File: config.mk
export PLATFORM = ihp-sg13g2
export DESIGN_NAME = audio_sample_scheduler
export DESIGN_NICKNAME = d
export VERILOG_FILES = /design/src/rtl/audio_sample_scheduler.sv
export SDC_FILE = /design/constraint.sdc
export NUM_CORES = 1
export LEC_CHECK = 0
export BUFFER_PORTS_ARGS = -buffer_cell sg13g2_buf_2
export CORE_ASPECT_RATIO = 1.4
export CORE_UTILIZATION = 41
export DETAILED_ROUTE_END_ITERATION = 16
export PLACE_DENSITY = 0.68
export RECOVER_POWER = 50
export SKIP_LAST_GASP = 1
export SLEW_MARGIN = 25
export SYNTH_ARGS = -nofsm -noshare
export SYNTH_HDL_FRONTEND = slang
export SYNTH_SLANG_ARGS = --single-unit
File: constraint.sdc
create_clock -name clk -period 4.78 [get_ports clk]
set_input_delay 0.478 -clock clk [delete_from_list [all_inputs] [get_ports clk]]
set_output_delay 0.478 -clock clk [all_outputs]
set_load 0.05 [all_outputs]
File: src/rtl/audio_sample_scheduler.sv
// -----------------------------------------------------------------------------
// audio_sample_scheduler
//
// Paces a stereo audio stream into an HDMI encoder at SAMPLE_HZ using a
// drift-free phase accumulator clocked at CLK_HZ. A one-entry pending buffer
// sits between the producer handshake and the encoder-facing sample word.
//
// Parameters
//   CLK_HZ     frequency of clk in Hz
//   SAMPLE_HZ  audio sample rate in Hz (must be below CLK_HZ/2)
//   WIDTH      bits per channel sample
//
// Ports
//   clk             system clock, rising edge
//   rst_n           asynchronous active-low reset
//   enable          run request; low stops ticks and flushes the buffer
//   in_valid        producer has a sample on in_left/in_right
//   in_left         left channel sample
//   in_right        right channel sample
//   in_ready        registered; a sample transfers when in_valid && in_ready
//   audio_word      current sample word {left, right}
//   sample_tick     one-cycle pulse per sample period
//   audio_clk       sample-rate waveform, high for CLK_HZ/(2*SAMPLE_HZ) cycles
//   underrun        one-cycle pulse when a tick finds the buffer empty
//   underrun_count  saturating underrun count
//
// Build option
//   AUDIO_UNDERRUN_COUNT_EN  defined: underrun_count counts underrun pulses,
//                            saturating at 16'hFFFF. Undefined: tied to 0.
// -----------------------------------------------------------------------------
module audio_sample_scheduler #(
    parameter int CLK_HZ    = 100000000,
    parameter int SAMPLE_HZ = 48000,
    parameter int WIDTH     = 24
) (
    input  logic                 clk,
    input  logic                 rst_n,
    input  logic                 enable,
    input  logic                 in_valid,
    input  logic [WIDTH-1:0]     in_left,
    input  logic [WIDTH-1:0]     in_right,
    output logic                 in_ready,
    output logic [2*WIDTH-1:0]   audio_word,
    output logic                 sample_tick,
    output logic                 audio_clk,
    output logic                 underrun,
    output logic [15:0]          underrun_count
);

    // One extra bit so acc + SAMPLE_HZ never overflows before the compare.
    localparam int ACC_W       = $clog2(CLK_HZ) + 1;
    localparam int HIGH_RAW    = CLK_HZ / (2 * SAMPLE_HZ);
    localparam int HIGH_CYCLES = (HIGH_RAW < 1) ? 1 : HIGH_RAW;
    localparam int HC_W        = $clog2(HIGH_CYCLES + 1);

    localparam logic [ACC_W-1:0] STEP    = ACC_W'(SAMPLE_HZ);
    localparam logic [ACC_W-1:0] PERIOD  = ACC_W'(CLK_HZ);
    // The tick cycle itself is the first high cycle; the counter holds the rest.
    localparam logic [HC_W-1:0]  HC_LOAD = HC_W'(HIGH_CYCLES - 1);

    typedef enum logic [1:0] {
        ST_OFF,
        ST_PRIME,
        ST_RUN
    } state_t;

    state_t              state, state_nx;
    logic [ACC_W-1:0]    acc, acc_nx, acc_sum;
    logic [2*WIDTH-1:0]  pend_word, pend_word_nx;
    logic                pend_full, pend_full_nx;
    logic [2*WIDTH-1:0]  audio_word_nx;
    logic [HC_W-1:0]     hc_cnt, hc_cnt_nx;
    logic                in_ready_nx;
    logic                tick_nx;
    logic                underrun_nx;
    logic                audio_clk_nx;
    logic                xfer;
    logic                wrap;

    assign xfer    = in_valid & in_ready;
    assign acc_sum = acc + STEP;
    assign wrap    = (state == ST_RUN) && (acc_sum >= PERIOD);

    // NOTE: every variable gets its default before any branch so a missed
    // assignment in some path can never infer a latch.
    always_comb begin
        state_nx      = state;
        acc_nx        = acc;
        pend_word_nx  = pend_word;
        pend_full_nx  = pend_full;
        audio_word_nx = audio_word;
        hc_cnt_nx     = '0;
        tick_nx       = 1'b0;
        underrun_nx   = 1'b0;
        audio_clk_nx  = 1'b0;

        if (!enable) begin
            // Leaving the run: pulses are truncated, buffer flushed, word held.
            state_nx     = ST_OFF;
            acc_nx       = '0;
            pend_full_nx = 1'b0;
        end else begin
            unique case (state)
                ST_OFF: begin
                    state_nx     = ST_PRIME;
                    acc_nx       = '0;
                    pend_full_nx = 1'b0;
                end
                ST_PRIME: begin
                    acc_nx = '0;
                    // First sample bypasses the buffer so the encoder has
                    // valid data before the first tick.
                    if (xfer) begin
                        audio_word_nx = {in_left, in_right};
                        state_nx      = ST_RUN;
                    end
                end
                ST_RUN: begin
                    acc_nx = wrap ? (acc_sum - PERIOD) : acc_sum;

                    if (wrap) begin
                        audio_clk_nx = 1'b1;
                        hc_cnt_nx    = HC_LOAD;
                    end else if (hc_cnt != '0) begin
                        audio_clk_nx = 1'b1;
                        hc_cnt_nx    = hc_cnt - 1'b1;
                    end

                    if (wrap) begin
                        tick_nx = 1'b1;
                        if (pend_full) begin
                            audio_word_nx = pend_word;
                            pend_full_nx  = 1'b0;
                        end else begin
                            underrun_nx = 1'b1;
                        end
                    end

                    // in_ready is low while the buffer is full, so a transfer
                    // only ever lands in an empty buffer; when it coincides
                    // with an underrun tick it waits for the next tick.
                    if (xfer) begin
                        pend_word_nx = {in_left, in_right};
                        pend_full_nx = 1'b1;
                    end
                end
                default: state_nx = ST_OFF;
            endcase
        end

        in_ready_nx = (state_nx != ST_OFF) && !pend_full_nx;
    end

    // NOTE: state registers use non-blocking assignments so every flop samples
    // the pre-edge values regardless of statement order.
    always_ff @(posedge clk or negedge rst_n) begin
        if (!rst_n) begin
            state       <= ST_OFF;
            acc         <= '0;
            // NOTE: the buffer contents are qualified by pend_full, but they
            // are cleared too so nothing X ever reaches audio_word.
            pend_word   <= '0;
            pend_full   <= 1'b0;
            audio_word  <= '0;
            hc_cnt      <= '0;
            in_ready    <= 1'b0;
            sample_tick <= 1'b0;
            underrun    <= 1'b0;
            audio_clk   <= 1'b0;
        end else begin
            state       <= state_nx;
            acc         <= acc_nx;
            pend_word   <= pend_word_nx;
            pend_full   <= pend_full_nx;
            audio_word  <= audio_word_nx;
            hc_cnt      <= hc_cnt_nx;
            in_ready    <= in_ready_nx;
            sample_tick <= tick_nx;
            underrun    <= underrun_nx;
            audio_clk   <= audio_clk_nx;
        end
    end

`ifdef AUDIO_UNDERRUN_COUNT_EN
    // Counts on the same edge that raises the underrun pulse.
    always_ff @(posedge clk or negedge rst_n) begin
        if (!rst_n) begin
            underrun_count <= '0;
        end else if (underrun_nx && (underrun_count != 16'hFFFF)) begin
            underrun_count <= underrun_count + 16'd1;
        end
    end
`else
    assign underrun_count = '0;
`endif

endmodule

==> results of run 1 <==
power breakdown:
part           switching [W]  internal (W)  total, W
Sequential         0.0000557       0.00174   0.00180
Clock               0.000403      0.000994   0.00140
Combinational       0.000294      0.000142  0.000437
area by class of cell:
type	count	area [µm²]
clock inverter	7	38.1
sequential	135	6610
clock buffer	49	1500
inverter	13	72.6
timing repair buffer	159	1240
fill	1628	14700
multi-input combinational	364	4840
tie	16	116
Yosys cell counts (2+ instances only):
library cell  instances  area share, %
a21o_1                6           0.62
a21o_2                2           0.24
a21oi_1              19            1.4
a221oi_1              2           0.24
a22oi_1               4           0.35
and2_1                5           0.37
and3_1                5           0.52
and4_1                2           0.24
buf_1                31            1.8
buf_16                3            1.1
buf_2                 8           0.59
buf_4                 4           0.47
buf_8                10            1.9
dfrbpq_1            135             54
inv_1                12           0.53
mux2_1              148             22
nand2_1              22            1.3
nand2b_1              6           0.44
nand3_1              16            1.2
nand3b_1              3           0.31
nand4_1               8           0.71
nor2_1               37            2.2
nor2b_1               7           0.52
nor3_1                6           0.44
nor3_2                4           0.53
nor4_1                2           0.18
o21ai_1              28            2.1
or2_1                 4           0.30
or3_1                 6           0.62
or4_1                 2           0.24
xnor2_1               5           0.59
xor2_1                9            1.1
cells by family after synthesis:
| logic type | synth area share, % |
|---|---|
| xor gates and xnor gates | 1.66 |
| AOI/OAI and AO/OA | 5.05 |
| muxes | 22.2 |
| buffers and inverters | 6.53 |
| DFF | 53.9 |
| and+or+nand+nor | 10.6 |
| other | 0.0592 |
per-stage QoR:
step	setup WS (ns)	hold WS, ns	area [µm²]	power [W]	utilization [%]
floorplan	3.13	0.246	12400	0.00212	-
global placement	2.45	0.271	13000	0.00227	44.6
detailed placement	2.33	0.268	13000	0.00228	44.6
CTS	2.35	0.270	14500	0.00368	49.8
global route	2.13	0.270	14400	0.00374	49.5
finish	2.36	0.276	14400	0.00363	49.5
routing by layer:
layer | wire [µm] | share of wire, % | GRT usage [%] | vias up
Metal1 | - | - | - | 2420
Metal2 | 11800 | 54 | 17.5 | 2148
Metal3 | 9520 | 44 | 10.4 | 57
Metal4 | 383 | 1.8 | 0 | 0
Metal5 | 0 | 0 | 0 | -
worst max path at each step:
stage	slack (ns)	cells after the start	startpoint	to
2_1_floorplan	3.13	8	enable	pend_word[37]
3_3_place_gp	2.45	10	acc[8]	audio_word[19]
3_5_place_dp	2.33	10	acc[8]	audio_word[46]
4_1_cts	2.35	10	acc[8]	audio_word[46]
5_1_grt	2.13	10	acc[8]	audio_word[27]
6_report	2.36	10	acc[8]	audio_word[46]
state kept, by name (all words and copies together) (netlist names):
signal,flops
pend_word,48
underrun,1
hc_cnt,11
pend_full,1
in_ready,1
state,2
sample_tick,1
audio_word,48
audio_clk,1
acc,21
==> summary.md, run 1 <==
| Metric | Value |
|---|---|
| Critical Path RT | 5.03 ns |
| Diode count | 0 |
| Vias/cell | 6.22 |
| Hpwl dp | 16600 µm |
| Seq/Total Area, Yosys | 53.9% |
| Hold Vio Cnt, Final | 0 |
| Maximum clock path buffer count | 3 |
| Final setup fails | 0 |
| Number of synthesized register bits | 135 |
| Final wirelength | 21700 µm |
| Hold Crit Depth | 1 |
| Worst slew pin tran | 0.545 ns |
| Max Cap Viol | 0 |
| Clock Latency Late Sink | 0.37 ns |
| Most common cell after layout, fill and taps aside | mux2_1 |
| Tapcells | 0 |
| DRC violation total after the first TritonRoute iteration | 215 |
| Largest net degree at the start of global routing | 17 |
| CTS tree | built |
| Vias | 4625 |
| Synthesis-to-layout area growth | 17.7% |
| CP delay by family, top | compound AO/OA/AOI/OAI gates |
| Most frequent cells in the layout | mux2_1 (148), dfrbpq_1 (135), buf_1 (110), buf_2 (49), nor2_1 (37) |
| Drt pass-1 iters | 4 |
| Antenna Violating Nets Remaining | 0 |
| Share of cells above drive strength 1 | 14.8% |
| Total negative slack | 0 ns |
| # clock sinks | 135 |
| Clk slew on worst S/H paths | 0.03 ns |
| Hold Startpoint | pend_full |
| Placeable Area | 29100 µm² |
| CP cell instances | nor3_2 > o21ai_1 > nand3_1 > o21ai_1 > a21o_2 > nor3_2 > o21ai_1 > buf_1 > buf_1 > mux2_1 |
| Die width | 181 µm |
| RR Startpoint | acc[8] |
| IO Port Bufs | 103 |
| Hold_buf cts | 0 |
| Most used DFF post-synth | dfrbpq_1 |
| Worst Reg-to-Reg Cells | 10 |
| Grt ovf | 0 |
| Vias in the first global route | 4987 |
| Crit. End Element | register |
| Cts bufs inserted | 49 |
| Yosys warns | 1 |
| Initial core utilization | 42.1% |
| Max Fanout on Critical Path | 8 |
| Startpoint types | register |
| Worst Hold Path EP | underrun |
| IO Count | 120 |
| Placed cells | 687 |
| First-pass GRT wire length | 34100 µm |
| Root Driver | buf_8 |
| Finished Layout Cells | 743 |
| RSZ-0062 raised after global routing | no |
| CP bufs+invs | 2 |
| Gate Count Post-Synth | 569 |
| Max-fanout violation count | 1 |
| Final min period | 2.42 ns |
| Post-CTS Setup Bufs | 0 |
| Setup CP Type | reg -> reg |
| Hold WC Path Type | reg -> reg |
| Synthesized area per cell | 21.5 µm² |
| Max_slew headroom | 78.3% |
| Post_cts resized | 0 |
| Distinct cells, synth | 40 |
| Die area | 43400 µm² |
| Critical-path cell with the highest stage delay | o21ai_1 |
| Leakage | 1020 nW |
| Slew Viols, Final | 0 |
| Die Height | 240 µm |
| DRC Markers | 0 |
| Terminus of the critical flop-to-flop path | audio_word[46] |
| # H-tree levels | 5 |
| P per Cell Area | 252 nW/µm² |
| Final GP Congestion | 0.549 |
| Fin crit share | 50.7% |
| Fmax | 0.413 GHz |
| CP arrival | 2.67 ns |
| Std cell rows | 53 |
| Failing checks | max-fanout violations |
| Layout Skew | 0.0114 ns |
| Mapped cell area | 12300 µm² |
| # nets final | 790 |
| R2R setup slack | 2.36 ns |
| Crit path largest cell delay | 0.43 ns |
| Status | finished with violations |
| Peak VDD IR | 2.22 mV |
| Initial antenna violation count | 0 |
| CP most frequent cell | o21ai_1 |
| GR Util All Layers | 6.77% |
| Routed WL per cell | 29.1 µm |
(Power assumes the default switching activity.)
==> run 2, diff against run 1 <==
--- a/config.mk
+++ b/config.mk
@@ -9,7 +9,7 @@
 export CORE_ASPECT_RATIO = 1.4
 export CORE_UTILIZATION = 41
 export DETAILED_ROUTE_END_ITERATION = 16
-export PLACE_DENSITY = 0.68
+export PLACE_DENSITY = 0.71
 export RECOVER_POWER = 50
 export SKIP_LAST_GASP = 1
 export SLEW_MARGIN = 25
==> constraint.sdc (replaced) <==
create_clock -name clk -period 2 [get_ports clk]
set_input_delay 0.2 -clock clk [delete_from_list [all_inputs] [get_ports clk]]
set_output_delay 0.2 -clock clk [all_outputs]
set_load 0.05 [all_outputs]
==> summary.md, run 2 (synthesized netlist as in run 1, its figures left out) <==
| Metric | Value |
|---|---|
| CP bufs+invs | 2 (unchanged) |
| P per Cell Area | 598 nW/µm² (+140%) |
| CP delay by family, top | simple AND/OR/NAND/NOR gates |
| Routed WL per cell | 29.3 µm (+0.47%) |
| Hold slack | 0.0373 ns (-0.239 ns) |
| Hold Vio Cnt, Final | 0 (unchanged) |
| Worst Hold Path EP | pend_word[5] |
| Diode count | 0 (unchanged) |
| RR Startpoint | acc[14] |
| Wire length on Metal4 | 346 µm (-9.7%) |
| Worst slew pin tran | 0.271 ns (-0.275 ns) |
| Max Fanout on Critical Path | 8 (unchanged) |
| Startpoint types | register |
| Clk slew on worst S/H paths | 0.02 ns (about the same) |
| Critical-path cell with the highest stage delay | dfrbpq_1 |
| Fillers | 1581 (-2.9%) |
| Vias | 4724 (+2.1%) |
| Largest net degree at the start of global routing | 17 (unchanged) |
| Die width | 181 µm (unchanged) |
| Final min period | 1.83 ns (-0.594 ns) |
| Critical Path RT | 2.24 ns (-2.79 ns) |
| Clock Latency Late Sink | 0.36 ns (about the same) |
| Share of cells above drive strength 1 | 20.1% (+5.3 points) |
| GR Util All Layers | 6.90% (+0.13 points) |
| Cts bufs inserted | 49 (unchanged) |
| Most common cell after layout, fill and taps aside | mux2_1 |
| Failing checks | max-fanout violations |
| Hold Crit Depth | 2 (+1) |
| Hpwl dp | 16700 µm (+0.93%) |
| Setup WS pre-CTS | 0.0761 ns (-2.26 ns) |
| Most frequent cells in the layout | mux2_1 (148), dfrbpq_1 (135), buf_2 (89), buf_1 (81), nor2_1 (37) |
| Slew Viols, Final | 0 (unchanged) |
| Setup CP Type | reg -> reg |
| Final wirelength | 22100 µm (+2.2%) |
| Final GP Congestion | 0.550 (+0.16%) |
| Metal2 Routed Length | 12100 µm (+3.2%) |
| # H-tree levels | 5 (unchanged) |
| Grt ovf | 0 (unchanged) |
| IO Count | 120 (unchanged) |
| Final Power | 0.00875 W (+140%) |
| Terminus of the critical flop-to-flop path | audio_word[30] |
| Initial antenna violation count | 0 (unchanged) |
| Die Height | 240 µm (unchanged) |
| Crit path largest cell delay | 0.26 ns (-0.17 ns) |
| First-pass GRT wire length | 34700 µm (+1.8%) |
| RSZ-0062 raised after global routing | no |
| Final setup fails | 0 (unchanged) |
| CP arrival | 2.07 ns (-0.60 ns) |
| Tapcells | 0 (unchanged) |
| Std cell rows | 53 (unchanged) |
| Initial core utilization | 42.1% (unchanged) |
| Peak VDD IR | 9.74 mV (+340%) |
| DRC Markers | 0 (unchanged) |
| Max Cap Viol | 0 (unchanged) |
| DRC violation total after the first TritonRoute iteration | 220 (+2.3%) |
| Hold Startpoint | in_right[5] |
| Leakage | 1020 nW (about the same) |
| Vias/cell | 6.25 (+0.38%) |
| Drt pass-1 iters | 4 (unchanged) |
| Vias in the first global route | 5042 (+1.1%) |
| Placeable Area | 29100 µm² (unchanged) |
| Fmax | 0.547 GHz (+32%) |
| Layout Skew | 0.00610 ns (-0.00526 ns) |
| R2R setup slack | 0.17 ns (-2.19 ns) |
| Maximum clock path buffer count | 3 (unchanged) |
| CP cell instances | o21ai_1 > nor3_2 > nand4_1 > nand3_1 > a21o_2 > nor3_2 > o21ai_1 > buf_4 > buf_1 > mux2_1 |
| Antenna Violating Nets Remaining | 0 (unchanged) |
| Largest regs | audio_word: 48 flops, pend_word: 48 flops, acc: 21 flops |
| Total negative slack | 0 ns (unchanged) |
| Status | finished with violations |
| Crit. End Element | register |
| Root Driver | buf_8 |
| IO Port Bufs | 103 (unchanged) |
| # clock sinks | 135 (unchanged) |
| Die area | 43400 µm² (unchanged) |
| Max_slew headroom | 89.2% (+11 points) |
| Worst Reg-to-Reg Cells | 10 (unchanged) |
| Fin crit share | 91.4% (+41 points) |
| Synthesis-to-layout area growth | 19.2% |
| Final worst slack | 0.171 ns (-2.19 ns) |
| DR WL Metal3 | 9660 µm (+1.5%) |
| Hold WC Path Type | in -> reg |
| CTS tree | built |
| # nets final | 803 (+1.6%) |
| Max-fanout violation count | 1 (unchanged) |
run 2: how the worst max path moves through the flow:
stage	cells after the start	endpoint	startpoint
after floorplan	13	audio_word[18]	acc[7]
after global placement	10	audio_word[33]	acc[8]
after detailed placement	10	audio_word[45]	acc[8]
after CTS	10	audio_word[30]	acc[8]
after global routing	10	audio_word[30]	acc[14]
final	10	audio_word[30]	acc[14]
run 2: routing by layer:
layer	vias up	track usage [%]	share of wire, %
Metal1	2455	-	-
Metal2	2204	18.0	55
Metal3	65	10.4	44
Metal4	0	0.0823	1.6
Metal5	-	0	0
run 2: power breakdown:
part / internal, W / total (W) / switching, W
sequential: 0.00416 / 0.00430 / 0.000134
combinational: 0.000380 / 0.00109 / 0.000705
clock: 0.00238 / 0.00337 / 0.000988
total: 0.00692 / 0.00875 / 0.00183
run 2: cell type report:
class                   count  area, µm²  share of cell area [%]
clock buffers              49       1500                    10.3
clock inverters             7       38.1                   0.261
inverters                  13       72.6                   0.497
flip-flops and latches    135       6610                    45.2
repair buffers            172       1430                    9.81
multi-input cells         364       4840                    33.1
tie cells                  16        116                   0.794
run 2: through the flow:
step                      util (%)  cell area (µm²)  std cells
after floorplan                  -            12400        584
after global placement        45.0            13100        698
after detailed placement      45.0            13100        698
after CTS                     50.3            14600        754
after global routing          50.2            14600        756
final                         50.2            14600        756
run 2: repair_timing:
action                                  in CTS  in global routing
setup buffers                                0                  2
resized for setup                            0                  0
hold buffers                                 0                  0
endpoints found under the setup margin       0                 46
run 2: worst register-to-register path: cells and delay by family, from the launching register on:
kind,cells,stage delay (ns)
AOI/OAI and AO/OA,3,0.38
muxes,1,0.21
and+or+nand+nor,4,0.48
DFF,1,0.26
buffers and inverters,2,0.38
==> run 3, diff against run 2 <==
--- a/config.mk
+++ b/config.mk
@@ -6,11 +6,12 @@
 export NUM_CORES = 1
 export LEC_CHECK = 0
 export BUFFER_PORTS_ARGS = -buffer_cell sg13g2_buf_2
+export CAP_MARGIN = 5
 export CORE_ASPECT_RATIO = 1.4
 export CORE_UTILIZATION = 41
 export DETAILED_ROUTE_END_ITERATION = 16
 export PLACE_DENSITY = 0.71
-export RECOVER_POWER = 50
+export RECOVER_POWER = 100
 export SKIP_LAST_GASP = 1
 export SLEW_MARGIN = 25
 export SYNTH_ARGS = -nofsm -noshare
==> summary.md, run 3 (synthesized netlist as in run 1, its figures left out) <==
| Metric | Value |
|---|---|
| Placeable Area | 29100 µm² (unchanged) |
| Reg area | 6610 µm² (unchanged) |
| Total negative slack | 0 ns (unchanged) |
| Crit path largest cell delay | 0.26 ns (about the same) |
| Max Fanout on Critical Path | 8 (unchanged) |
| Initial antenna violation count | 0 (unchanged) |
| Die Height | 240 µm (unchanged) |
| Synthesis-to-layout area growth | 18.5% |
| Final GP Congestion | 0.550 (unchanged) |
| CP cell instances | o21ai_1 > nor3_2 > nand4_1 > nand3_1 > a21o_2 > nor3_2 > o21ai_1 > buf_4 > buf_1 > mux2_1 |
| Hpwl dp | 16700 µm (unchanged) |
| Root Driver | buf_8 |
| Most common cell after layout, fill and taps aside | mux2_1 |
| Die width | 181 µm (unchanged) |
| Peak VDD IR | 9.72 mV (-0.16%) |
| Layout Skew | 0.00592 ns (-0.000183 ns) |
| GR Util All Layers | 6.90% (unchanged) |
| # nets final | 803 (unchanged) |
| First-pass GRT wire length | 34700 µm (unchanged) |
| Clk slew on worst S/H paths | 0.02 ns (about the same) |
| Leakage | 1020 nW (about the same) |
| Switch share | 20.9% (about the same) |
| Initial core utilization | 42.1% (unchanged) |
| Final wirelength | 22100 µm (-0.19%) |
| Maximum clock path buffer count | 3 (unchanged) |
| Hold Vio Cnt, Final | 0 (unchanged) |
| Final Power | 0.00870 W (-0.52%) |
| Combinational power share | 12.0% (-0.4 points) |
| Metal2 Routed Length | 12100 µm (about the same) |
| Largest net degree at the start of global routing | 17 (unchanged) |
| Final min period | 1.83 ns (+0.0000780 ns) |
| P per Cell Area | 599 nW/µm² (+0.10%) |
| Startpoint types | register |
| Critical-path cell with the highest stage delay | dfrbpq_1 |
| Most frequent cells in the layout | mux2_1 (148), dfrbpq_1 (135), buf_1 (117), buf_2 (54), nor2_1 (37) |
| Diode count | 0 (unchanged) |
| DRC Markers | 0 (unchanged) |
| Post_cts resized | 0 (unchanged) |
| Vias | 4729 (+0.11%) |
| Setup CP Type | reg -> reg |
| Wire length on Metal4 | 330 µm (-4.6%) |
| Vias in the first global route | 5042 (unchanged) |
| DRC violation total after the first TritonRoute iteration | 221 (+0.45%) |
| IO Port Bufs | 103 (unchanged) |
| Drt pass-1 iters | 4 (unchanged) |
| Antenna Violating Nets Remaining | 0 (unchanged) |
| Max Cap Viol | 0 (unchanged) |
| Status | finished with violations |
| Die area | 43400 µm² (unchanged) |
| Cts bufs inserted | 49 (unchanged) |
| Most Used Layer, Global Route | Metal2 |
| # H-tree levels | 5 (unchanged) |
| Crit. End Element | register |
| Fillers | 1604 (+1.5%) |
| CTS tree | built |
| Critical Path RT | 2.24 ns (about the same) |
| # clock sinks | 135 (unchanged) |
| Share of cells above drive strength 1 | 15.1% (-5.0 points) |
| Psw | 0.00182 W (-0.46%) |
| CP bufs+invs | 2 (unchanged) |
| DR WL Metal3 | 9630 µm (-0.31%) |
| Max-fanout violation count | 1 (unchanged) |
| Hold slack | 0.0378 ns (+0.000465 ns) |
| Hold WC Path Type | in -> reg |
| IO Count | 120 (unchanged) |
| Vias/cell | 6.26 (+0.11%) |
| Final setup fails | 0 (unchanged) |
| Internal Power | 0.00688 W (-0.53%) |
| Failing checks | max-fanout violations |
| Share of power burned in registers | 49.3% (+0.2 points) |
| Clock Latency Late Sink | 0.36 ns (about the same) |
| Max_slew headroom | 89.2% (about the same) |
| Fmax | 0.547 GHz (about the same) |
| Std cell rows | 53 (unchanged) |
| Tapcells | 0 (unchanged) |
| CP arrival | 2.07 ns (about the same) |
| Largest regs | audio_word: 48 flops, pend_word: 48 flops, acc: 21 flops |
| Worst slew pin tran | 0.271 ns (+0.0000534 ns) |
| GRT Metal3 Usage | 10.4% (unchanged) |
| Fin crit share | 91.4% (about the same) |
| Slew Viols, Final | 0 (unchanged) |
| Grt ovf | 0 (unchanged) |
| Routed WL per cell | 29.2 µm (-0.19%) |
| Clock share of power | 38.6% (about the same) |
| RSZ-0062 raised after global routing | no |
| CP delay by family, top | simple AND/OR/NAND/NOR gates |
| Multi-input logic area | 4830 µm² (-0.23%) |
| Metal4 usage | 0.0823% (unchanged) |
| GRT Metal2 Usage | 18.0% (unchanged) |
## run 3: changes by cell type in the layout (fill, tap and decap cells not counted)
cell	change
buf_1	+36
buf_2	-35
buf_8	-1
nor2b_1	+1
nor2b_2	-1
nor3_1	+1
nor3_2	-1
## run 3: timing repair
item                                   4_1_cts  5_1_grt
setup buffers                                0        2
hold buffers                                 0        0
setup endpoints to repair                    0       46
endpoints found under the hold margin        0        0
## run 3: path summary, 6_finish.rpt
check                                 start             end  slack, ns  cells after the start
worst min-delay path            in_right[5]    pend_word[5]       0.04                      2
worst max register to register      acc[14]  audio_word[30]       0.17                     10
worst max-delay path                acc[14]  audio_word[30]       0.17                     10
min in group asynchronous             rst_n   pend_word[20]       0.29                      2
worst min register to register   hc_cnt[10]      hc_cnt[10]       0.30                      2
max in group asynchronous             rst_n          acc[8]       1.12                      4
## run 3: through the flow
stage	area, µm²	util [%]	std cells	setup slack (ns)
final	14500	49.9	756	0.171
after global routing	14500	49.9	756	0.000658
after CTS	14600	50.3	754	0.0778
after detailed placement	13100	45.0	698	0.0761
after global placement	13100	45.0	698	0.154
after floorplan	12400	-	584	0.473
## run 3: cell type report
type | instances | share of cell area, %
clock buffer | 49 | 10.4
sequential | 135 | 45.5
timing repair buffer | 172 | 9.32
tie | 16 | 0.799
multi-input combinational | 364 | 33.2
inverter | 13 | 0.500
clock inverter | 7 | 0.262
## run 3: layer usage
layer,up-vias,share of wire (%)
Metal1,2457,-
Metal2,2214,55
Metal3,58,44
Metal4,0,1.5
Metal5,-,0
## run 3: power by group through the flow
stage / combinational (W) / sequential [W] / clock [W]
after floorplan: 0.000335 / 0.00473 / 0
after global placement: 0.00110 / 0.00432 / 0
after detailed placement: 0.00112 / 0.00433 / 0
after global routing: 0.00111 / 0.00432 / 0.00353
final: 0.00105 / 0.00429 / 0.00336
after CTS: 0.00112 / 0.00430 / 0.00339
